--- src/rtl/adis_burst_sequencer_pkg.sv ---
// Shared FSM type, IMU register map and SPI frame helper for the ADIS burst sequencer.
package adis_pkg;

  typedef enum logic [1:0] {
    IDLE    = 2'd0,
    REQ     = 2'd1,
    STALL   = 2'd2,
    PUBLISH = 2'd3
  } state_e;

  localparam logic [6:0] X_GYRO_OUT = 7'h04;
  localparam logic [6:0] Y_GYRO_OUT = 7'h06;
  localparam logic [6:0] Z_GYRO_OUT = 7'h08;
  localparam logic [6:0] X_ACCL_OUT = 7'h0A;
  localparam logic [6:0] Y_ACCL_OUT = 7'h0C;
  localparam logic [6:0] Z_ACCL_OUT = 7'h0E;

  localparam int NUM_ADDRS = 6;

  // Entry 0 is the rightmost element: gyro X first, accel Z last.
  localparam logic [NUM_ADDRS-1:0][6:0] ADDR_TABLE = {
    Z_ACCL_OUT, Y_ACCL_OUT, X_ACCL_OUT, Z_GYRO_OUT, Y_GYRO_OUT, X_GYRO_OUT
  };

  localparam logic READ_BIT = 1'b0;

  function automatic logic [15:0] read_frame(input logic [6:0] addr);
    return {READ_BIT, addr, 8'h00};
  endfunction

endpackage

--- src/rtl/adis_burst_sequencer_sync_ff.sv ---
// Multi-flop synchroniser for a single asynchronous level, clearing to 0 on reset.
module sync_ff #(
  parameter int STAGES = 2
) (
  input  logic clk,
  input  logic rst_n,
  input  logic d,
  output logic q
);

  logic [STAGES-1:0] sync_q;
  logic [STAGES-1:0] sync_d;

  always_comb begin
    sync_d    = sync_q << 1'b1;
    sync_d[0] = d;
  end

  always_ff @(posedge clk or negedge rst_n) begin
    if (!rst_n) begin
      sync_q <= '0;
    end else begin
      sync_q <= sync_d;
    end
  end

  assign q = sync_q[STAGES-1];

endmodule

--- src/rtl/adis_burst_sequencer.sv ---
// Issues the pipelined ADIS register-read burst per trigger, enforces the
// inter-frame stall and publishes one gyro/accel sample atomically.
module adis_burst_sequencer
  import adis_pkg::*;
#(
  parameter int NUM_WORDS    = 6,
  parameter int STALL_CYCLES = 16,
  parameter int SYNC_STAGES  = 2
) (
  input  logic                    clk,
  input  logic                    rst_n,
  input  logic                    start,
  input  logic                    data_ready,
  input  logic                    dr_enable,
  output logic                    spi_req,
  output logic [15:0]             spi_word,
  input  logic                    spi_done,
  input  logic [15:0]             spi_rdata,
  output logic                    sample_valid,
  output logic [16*NUM_WORDS-1:0] sample_data,
  output logic                    busy,
  output logic                    overrun
);

  localparam int FW = $clog2(NUM_WORDS + 1);
  localparam int SW = $clog2(STALL_CYCLES + 1);

  state_e                     state_q, state_d;
  logic [FW-1:0]              frame_idx_q, frame_idx_d;
  logic [SW-1:0]              stall_cnt_q, stall_cnt_d;
  logic [NUM_WORDS-1:0][15:0] shadow_q, shadow_d;
  logic [NUM_WORDS-1:0][15:0] sample_data_q, sample_data_d;
  logic [15:0]                spi_word_q, spi_word_d;
  logic                       spi_req_q, spi_req_d;
  logic                       sample_valid_q, sample_valid_d;
  logic                       busy_q, busy_d;
  logic                       overrun_q, overrun_d;
  logic                       dr_sync_s;
  logic                       dr_prev_q, dr_prev_d;
  logic                       dr_rise_q, dr_rise_d;
  logic                       trig_s;

  // Frame NUM_WORDS is the dummy that flushes the last pipelined response.
  function automatic logic [15:0] frame_word(input logic [FW-1:0] idx);
    logic [6:0] addr;
    if (idx < FW'(NUM_WORDS)) begin
      addr = ADDR_TABLE[idx];
    end else begin
      addr = ADDR_TABLE[0];
    end
    return read_frame(addr);
  endfunction

  sync_ff #(
    .STAGES(SYNC_STAGES)
  ) u_dr_sync (
    .clk  (clk),
    .rst_n(rst_n),
    .d    (data_ready),
    .q    (dr_sync_s)
  );

  always_comb begin
    dr_prev_d = dr_sync_s;
    dr_rise_d = dr_sync_s & ~dr_prev_q;
    trig_s    = start | (dr_enable & dr_rise_q);
  end

  always_comb begin
    state_d        = state_q;
    frame_idx_d    = frame_idx_q;
    stall_cnt_d    = stall_cnt_q;
    shadow_d       = shadow_q;
    sample_data_d  = sample_data_q;
    sample_valid_d = 1'b0;
    case (state_q)
      IDLE: begin
        if (trig_s) begin
          frame_idx_d = '0;
          state_d     = REQ;
        end else begin
          state_d = IDLE;
        end
      end
      REQ: begin
        if (spi_done) begin
          // The first response belongs to whatever was read before this burst.
          if (frame_idx_q != '0) begin
            shadow_d[frame_idx_q - FW'(1)] = spi_rdata;
          end else begin
            shadow_d = shadow_q;
          end
          stall_cnt_d = '0;
          state_d     = STALL;
        end else begin
          state_d = REQ;
        end
      end
      STALL: begin
        if (stall_cnt_q == SW'(STALL_CYCLES - 1)) begin
          if (frame_idx_q == FW'(NUM_WORDS)) begin
            state_d        = PUBLISH;
            sample_data_d  = shadow_q;
            sample_valid_d = 1'b1;
          end else begin
            frame_idx_d = frame_idx_q + FW'(1);
            state_d     = REQ;
          end
        end else begin
          stall_cnt_d = stall_cnt_q + SW'(1);
        end
      end
      PUBLISH: begin
        state_d = IDLE;
      end
      default: begin
        state_d = IDLE;
      end
    endcase

    spi_req_d = (state_d == REQ);
    busy_d    = (state_d != IDLE);
    overrun_d = trig_s && (state_q != IDLE);
    if (spi_req_d && !spi_req_q) begin
      spi_word_d = frame_word(frame_idx_d);
    end else begin
      spi_word_d = spi_word_q;
    end
  end

  always_ff @(posedge clk or negedge rst_n) begin
    if (!rst_n) begin
      state_q        <= IDLE;
      frame_idx_q    <= '0;
      stall_cnt_q    <= '0;
      shadow_q       <= '0;
      sample_data_q  <= '0;
      spi_word_q     <= 16'h0000;
      spi_req_q      <= 1'b0;
      sample_valid_q <= 1'b0;
      busy_q         <= 1'b0;
      overrun_q      <= 1'b0;
      dr_prev_q      <= 1'b0;
      dr_rise_q      <= 1'b0;
    end else begin
      state_q        <= state_d;
      frame_idx_q    <= frame_idx_d;
      stall_cnt_q    <= stall_cnt_d;
      shadow_q       <= shadow_d;
      sample_data_q  <= sample_data_d;
      spi_word_q     <= spi_word_d;
      spi_req_q      <= spi_req_d;
      sample_valid_q <= sample_valid_d;
      busy_q         <= busy_d;
      overrun_q      <= overrun_d;
      dr_prev_q      <= dr_prev_d;
      dr_rise_q      <= dr_rise_d;
    end
  end

  assign spi_req      = spi_req_q;
  assign spi_word     = spi_word_q;
  assign sample_valid = sample_valid_q;
  assign sample_data  = sample_data_q;
  assign busy         = busy_q;
  assign overrun      = overrun_q;

endmodule
--- config.mk ---
export PLATFORM = asap7
export DESIGN_NAME = adis_burst_sequencer
export DESIGN_NICKNAME = d
export VERILOG_FILES = /design/src/rtl/adis_burst_sequencer_pkg.sv /design/src/rtl/adis_burst_sequencer_sync_ff.sv /design/src/rtl/adis_burst_sequencer.sv
export SDC_FILE = /design/constraint.sdc
export NUM_CORES = 1
export LEC_CHECK = 0
export BUFFER_PORTS_ARGS = -buffer_cell BUFx2_ASAP7_75t_R
export CORE_ASPECT_RATIO = 2
export CORE_MARGIN = 0.75
export CORE_UTILIZATION = 63
export CORNER = BC
export DETAILED_ROUTE_END_ITERATION = 10
export GPL_TIMING_DRIVEN = 0
export HOLD_SLACK_MARGIN = 15.0
export PLACE_DENSITY = 0.87
export SYNTH_ARGS = -nofsm -noshare
export SYNTH_HDL_FRONTEND = slang
export SYNTH_SLANG_ARGS = --single-unit
export TNS_END_PERCENT = 10
--- constraint.sdc ---
# times in ps, capacitances in fF
create_clock -name clk -period 539 [get_ports clk]
set_clock_uncertainty 5 [all_clocks]
set_input_delay 53.9 -clock clk [delete_from_list [all_inputs] [get_ports clk]]
set_output_delay 53.9 -clock clk [all_outputs]
set_load 1 [all_outputs]
==> impl_summary.md <==
Min path
Counting instances, the worst hold path has a depth of 3. The hold-critical path endpoint is shadow_q[4]$_DFFE_PN0P_. The worst hold path belongs to the class input port to flop.

In this run the most critical hold path is launched from spi_rdata[4].

Floorplan
From bottom edge to top edge, the die measures 22.2 um. The standard cell core area is 212 um^2. The horizontal die dimension is 11.8 um. The boundary pin count is 138. The initial utilization of the core area, before any placement, comes to 0.635. The number of rows in the core area is 76. The die footprint is 262 um^2.

Flow run
The number of max-cap violations is 0.

Pwr
For this design the ratio of total power to cell area is 7020 mW/mm^2. Summed over all cells, the static leakage comes to 0.0880 uW. The largest voltage drop on the vdd net is 4720 uV.

Detailed routing
The number of vias after detailed routing is 8639. The final antenna-violating net count is 0. In the routed layout, each cell is associated on average with a via count of 6.16.

After detailed routing, the average wire length per cell comes to 1.86 um. After the first detailed-routing iteration, the DRC count stood at 191. The remaining design rule violation count is 0. The wire length reported by the detailed router is 2610 um. Before antenna repair, the detailed router went through 4 iterations.

STA
After routing, the total negative slack on setup checks comes to 0 ps. Setup repair after global routing left no endpoint under its margin. Setup violations remaining at the end of the flow were counted as 0. Based on the critical path, the design can be clocked at up to 4150 MHz. The post-layout worst setup margin is 298 ps. Headroom to the max-slew limit came out at 0.552. The post-route worst hold slack is 17.9 ps.

The time the worst path needs with I/O delays and setup is 241 ps. The number of slew-limit violations in the final report is 0. The final hold violation count was 0. The slew at the pin closest to its max-slew limit is 143 ps.

In the finished design, the share of the clock period the worst path needs comes to 0.447.

GRT
The final global-route overflow total is 0. The pin count of the biggest net entering global routing is 80. The wire length of the first global-routing pass is 4060 um. The via count of the first global-routing pass is 8063. In the global route stage, overall resource usage came out at 0.122.

CTS
Buffers added to address setup during post-CTS repair amount to 0. The number of buffers inserted by hold repair at cts is 31. The number of H-tree branching levels is 1.

TritonCTS built the clock tree. The buffer levels on the longest clock path is 3. The clock-pin slew on the worst setup and hold paths is 13 ps.

The clock reaches the later pin of the worst-skew pair after 69 ps. The number of clock buffers added by TritonCTS is 21. The count of cells resized by post-cts repair is 0. The clock sink total is 213. In this run the clock root is driven by a BUFx4_ASAP7_75t_R.

Setup path
The kind of critical path is flop to flop. Of all nets on the critical path, the largest fanout is 10. The kind of cell with the highest combined delay on the critical path is simple AND/OR/NAND/NOR gates. The slowest stage of the critical path is the DFFASRHQNx1_ASAP7_75t_R cell.

The largest incremental delay on the critical path is 57 ps. The launch instance of the worst register-to-register path is state_q[1]$_DFF_PN0_. The worst setup path is captured at a flop. Walking the worst path, the cells encountered are INVx4 -> OR3x1 -> BUFx6f -> OR2x2 -> OR3x2 -> BUFx6f -> NAND2x1 -> OA21x2. The sort of element at the start of the critical path is a flop. The cell seen most often among critical-path stages is BUFx6f_ASAP7_75t_R. The worst register-to-register path has a setup slack of 298 ps.

The critical path contains buffers and inverters numbering 3 combined. The worst-case reg-to-reg path depth is 8. The terminus of the critical flop-to-flop path is shadow_q[9]$_DFFE_PN0P_. Data arrives at the worst endpoint at 291 ps. The data required time of the worst path is 589 ps.

Synthesis
For this run, the number of Yosys warnings is 1. The total of flip-flops plus latches after synthesis is 213. In the post-synthesis netlist, the biggest area contributors are DFFASRHQNx1_ASAP7_75t_R 60%, OA21x2_ASAP7_75t_R 14%, NAND2x1_ASAP7_75t_R 12%, INVx1_ASAP7_75t_R 3.7%, BUFx6f_ASAP7_75t_R 2.5%. Of the post-synthesis cell area, the dominant cell type holds 0.601. The library cell occupying the most area in the post-synthesis netlist is DFFASRHQNx1_ASAP7_75t_R. In this run the cell area of the synthesized design comes to 134 um^2. The most used flip-flop cell after synthesis is DFFASRHQNx1_ASAP7_75t_R.

The share of synthesized registers carrying an async set or reset is 1.00. Averaged over all synthesized cells, the footprint is 0.162 um^2. Counting distinct cell types in the post-synthesis netlist gives 31.

Counting every instance in the synthesized netlist gives 829. For this run, the register share of the synthesized area comes to 0.601.

Finish
The area growth from synthesis to layout is 23.6%. The final design area excluding fillers is 166 um^2. Counting the fill cells in the layout gives 1027. The layout cell share with drive strength beyond 1 is 0.363. The number of antenna diodes in the final layout is 0.

After the last flow step, the layout net total stands at 1261.

Run status
The run finished with clean final reports.

Placed design
The congestion estimate from routability-driven global placement came to 0.582. Summing all placed instances gives a cell area of 158 um^2. Detailed placement ended at an HPWL of 1850 um. Timing analysis after detailed placement gives a worst setup slack of 300 ps.

The count of buffers inserted at the top-level ports is 124.
## metal layers
| layer | vias up | routed length [um] | global-route usage |
|---|---|---|---|
| M1 | 3164 | - | - |
| M2 | 4718 | 771 | 0.266 |
| M3 | 653 | 1420 | 0.276 |
| M4 | 104 | 315 | 0.0208 |
| M5 | 0 | 101 | 0.0350 |
| M6 | 0 | 0 | 0 |
| M7 | - | 0 | 0 |
## how the worst max path moves through the flow
stage,start,end,slack [ps],depth (start not counted)
after global placement,rst_n,sample_data[5]$_DFFE_PN0P_,219,1
final,state_q[1]$_DFF_PN0_,shadow_q[9]$_DFFE_PN0P_,298,8
after global routing,state_q[1]$_DFF_PN0_,shadow_q[9]$_DFFE_PN0P_,294,8
after floorplan,state_q[1]$_DFF_PN0_,shadow_q[10]$_DFFE_PN0P_,320,8
after CTS,state_q[1]$_DFF_PN0_,shadow_q[3]$_DFFE_PN0P_,303,8
after detailed placement,spi_done,shadow_q[3]$_DFFE_PN0P_,300,9
## registers in the layout, indices dropped and copies added, names as in the netlist
register          flops
sample_data          96
busy                  1
spi_req               1
dr_prev_q             1
u_dr_sync.sync_q      2
state_q               2
spi_word              3
sample_valid          1
stall_cnt_q           5
overrun               1
frame_idx_q           3
shadow_q             96
dr_rise_q             1
## worst reg2reg max path: stages, from the launching register on
cell and delay [ps]:
DFFASRHQNx1_ASAP7_75t_R 57, INVx4_ASAP7_75t_R 13, OR3x1_ASAP7_75t_R 26, BUFx6f_ASAP7_75t_R 17
OR2x2_ASAP7_75t_R 21, OR3x2_ASAP7_75t_R 34, BUFx6f_ASAP7_75t_R 24, NAND2x1_ASAP7_75t_R 14
OA21x2_ASAP7_75t_R 17
## power breakdown
| group | leakage [uW] | internal [uW] | switching [uW] |
|---|---|---|---|
| combinational | 0.0598 | 97.6 | 95.6 |
| sequential | 0.0239 | 498 | 46.0 |
| clock | 0.00434 | 238 | 192 |
| total | 0.0880 | 833 | 333 |
## stage by stage
stage               instances  power, uW  utilization
floorplan                1053        692            -
global placement         1329        735        0.745
detailed placement       1331        738        0.748
CTS                      1396       1170        0.783
global route             1402       1200        0.785
finish                   1402       1170        0.785
## synthesized netlist by cell type (2+ instances only)
cell and number:
OR3x1_ASAP7_75t_R 3, BUFx6f_ASAP7_75t_R 23, AOI21x1_ASAP7_75t_R 2, AO21x1_ASAP7_75t_R 23, BUFx3_ASAP7_75t_R 12, OR2x2_ASAP7_75t_R 2
OA21x2_ASAP7_75t_R 182, AND2x2_ASAP7_75t_R 7, OR4x1_ASAP7_75t_R 4, OR3x2_ASAP7_75t_R 3, NAND2x1_ASAP7_75t_R 182, OA211x2_ASAP7_75t_R 3
INVx1_ASAP7_75t_R 114, OAI21x1_ASAP7_75t_R 2, AND3x1_ASAP7_75t_R 5, BUFx2_ASAP7_75t_R 19, NOR2x1_ASAP7_75t_R 17, DFFASRHQNx1_ASAP7_75t_R 213
## area by class of cell
cell class | count | area (um^2) | share of cell area
buffer | 55 | 6.05 | 0.0364
sequential | 213 | 80.7 | 0.486
timing repair buffer | 163 | 12.4 | 0.0747
multi-input combinational | 444 | 42.4 | 0.255
tap | 152 | 4.43 | 0.0267
tie | 226 | 9.89 | 0.0595
clock buffer | 34 | 5.13 | 0.0309
inverter | 115 | 5.07 | 0.0305
## kinds of logic after synthesis
family,after synthesis,synth area share
compound gates,215,0.163
xor+xnor,2,0.00239
buf+inv,170,0.0828
flops,213,0.601
other cells,2,0.000651
simple gates,227,0.150
## placed cells by master, fill, tap and decap left out, types with 13 or more instances in the layout
cell                     netlist  final
DFFASRHQNx1_ASAP7_75t_R      213    213
TIEHIx1_ASAP7_75t_R            1    213
BUFx2_ASAP7_75t_R             19    186
NAND2x1_ASAP7_75t_R          182    182
OA21x2_ASAP7_75t_R           182    182
INVx1_ASAP7_75t_R            114    114
BUFx6f_ASAP7_75t_R            23     23
AO21x1_ASAP7_75t_R            23     23
BUFx8_ASAP7_75t_R              0     22
NOR2x1_ASAP7_75t_R            17     17
TIELOx1_ASAP7_75t_R            1     13
Power figures use the tool's default switching activity.
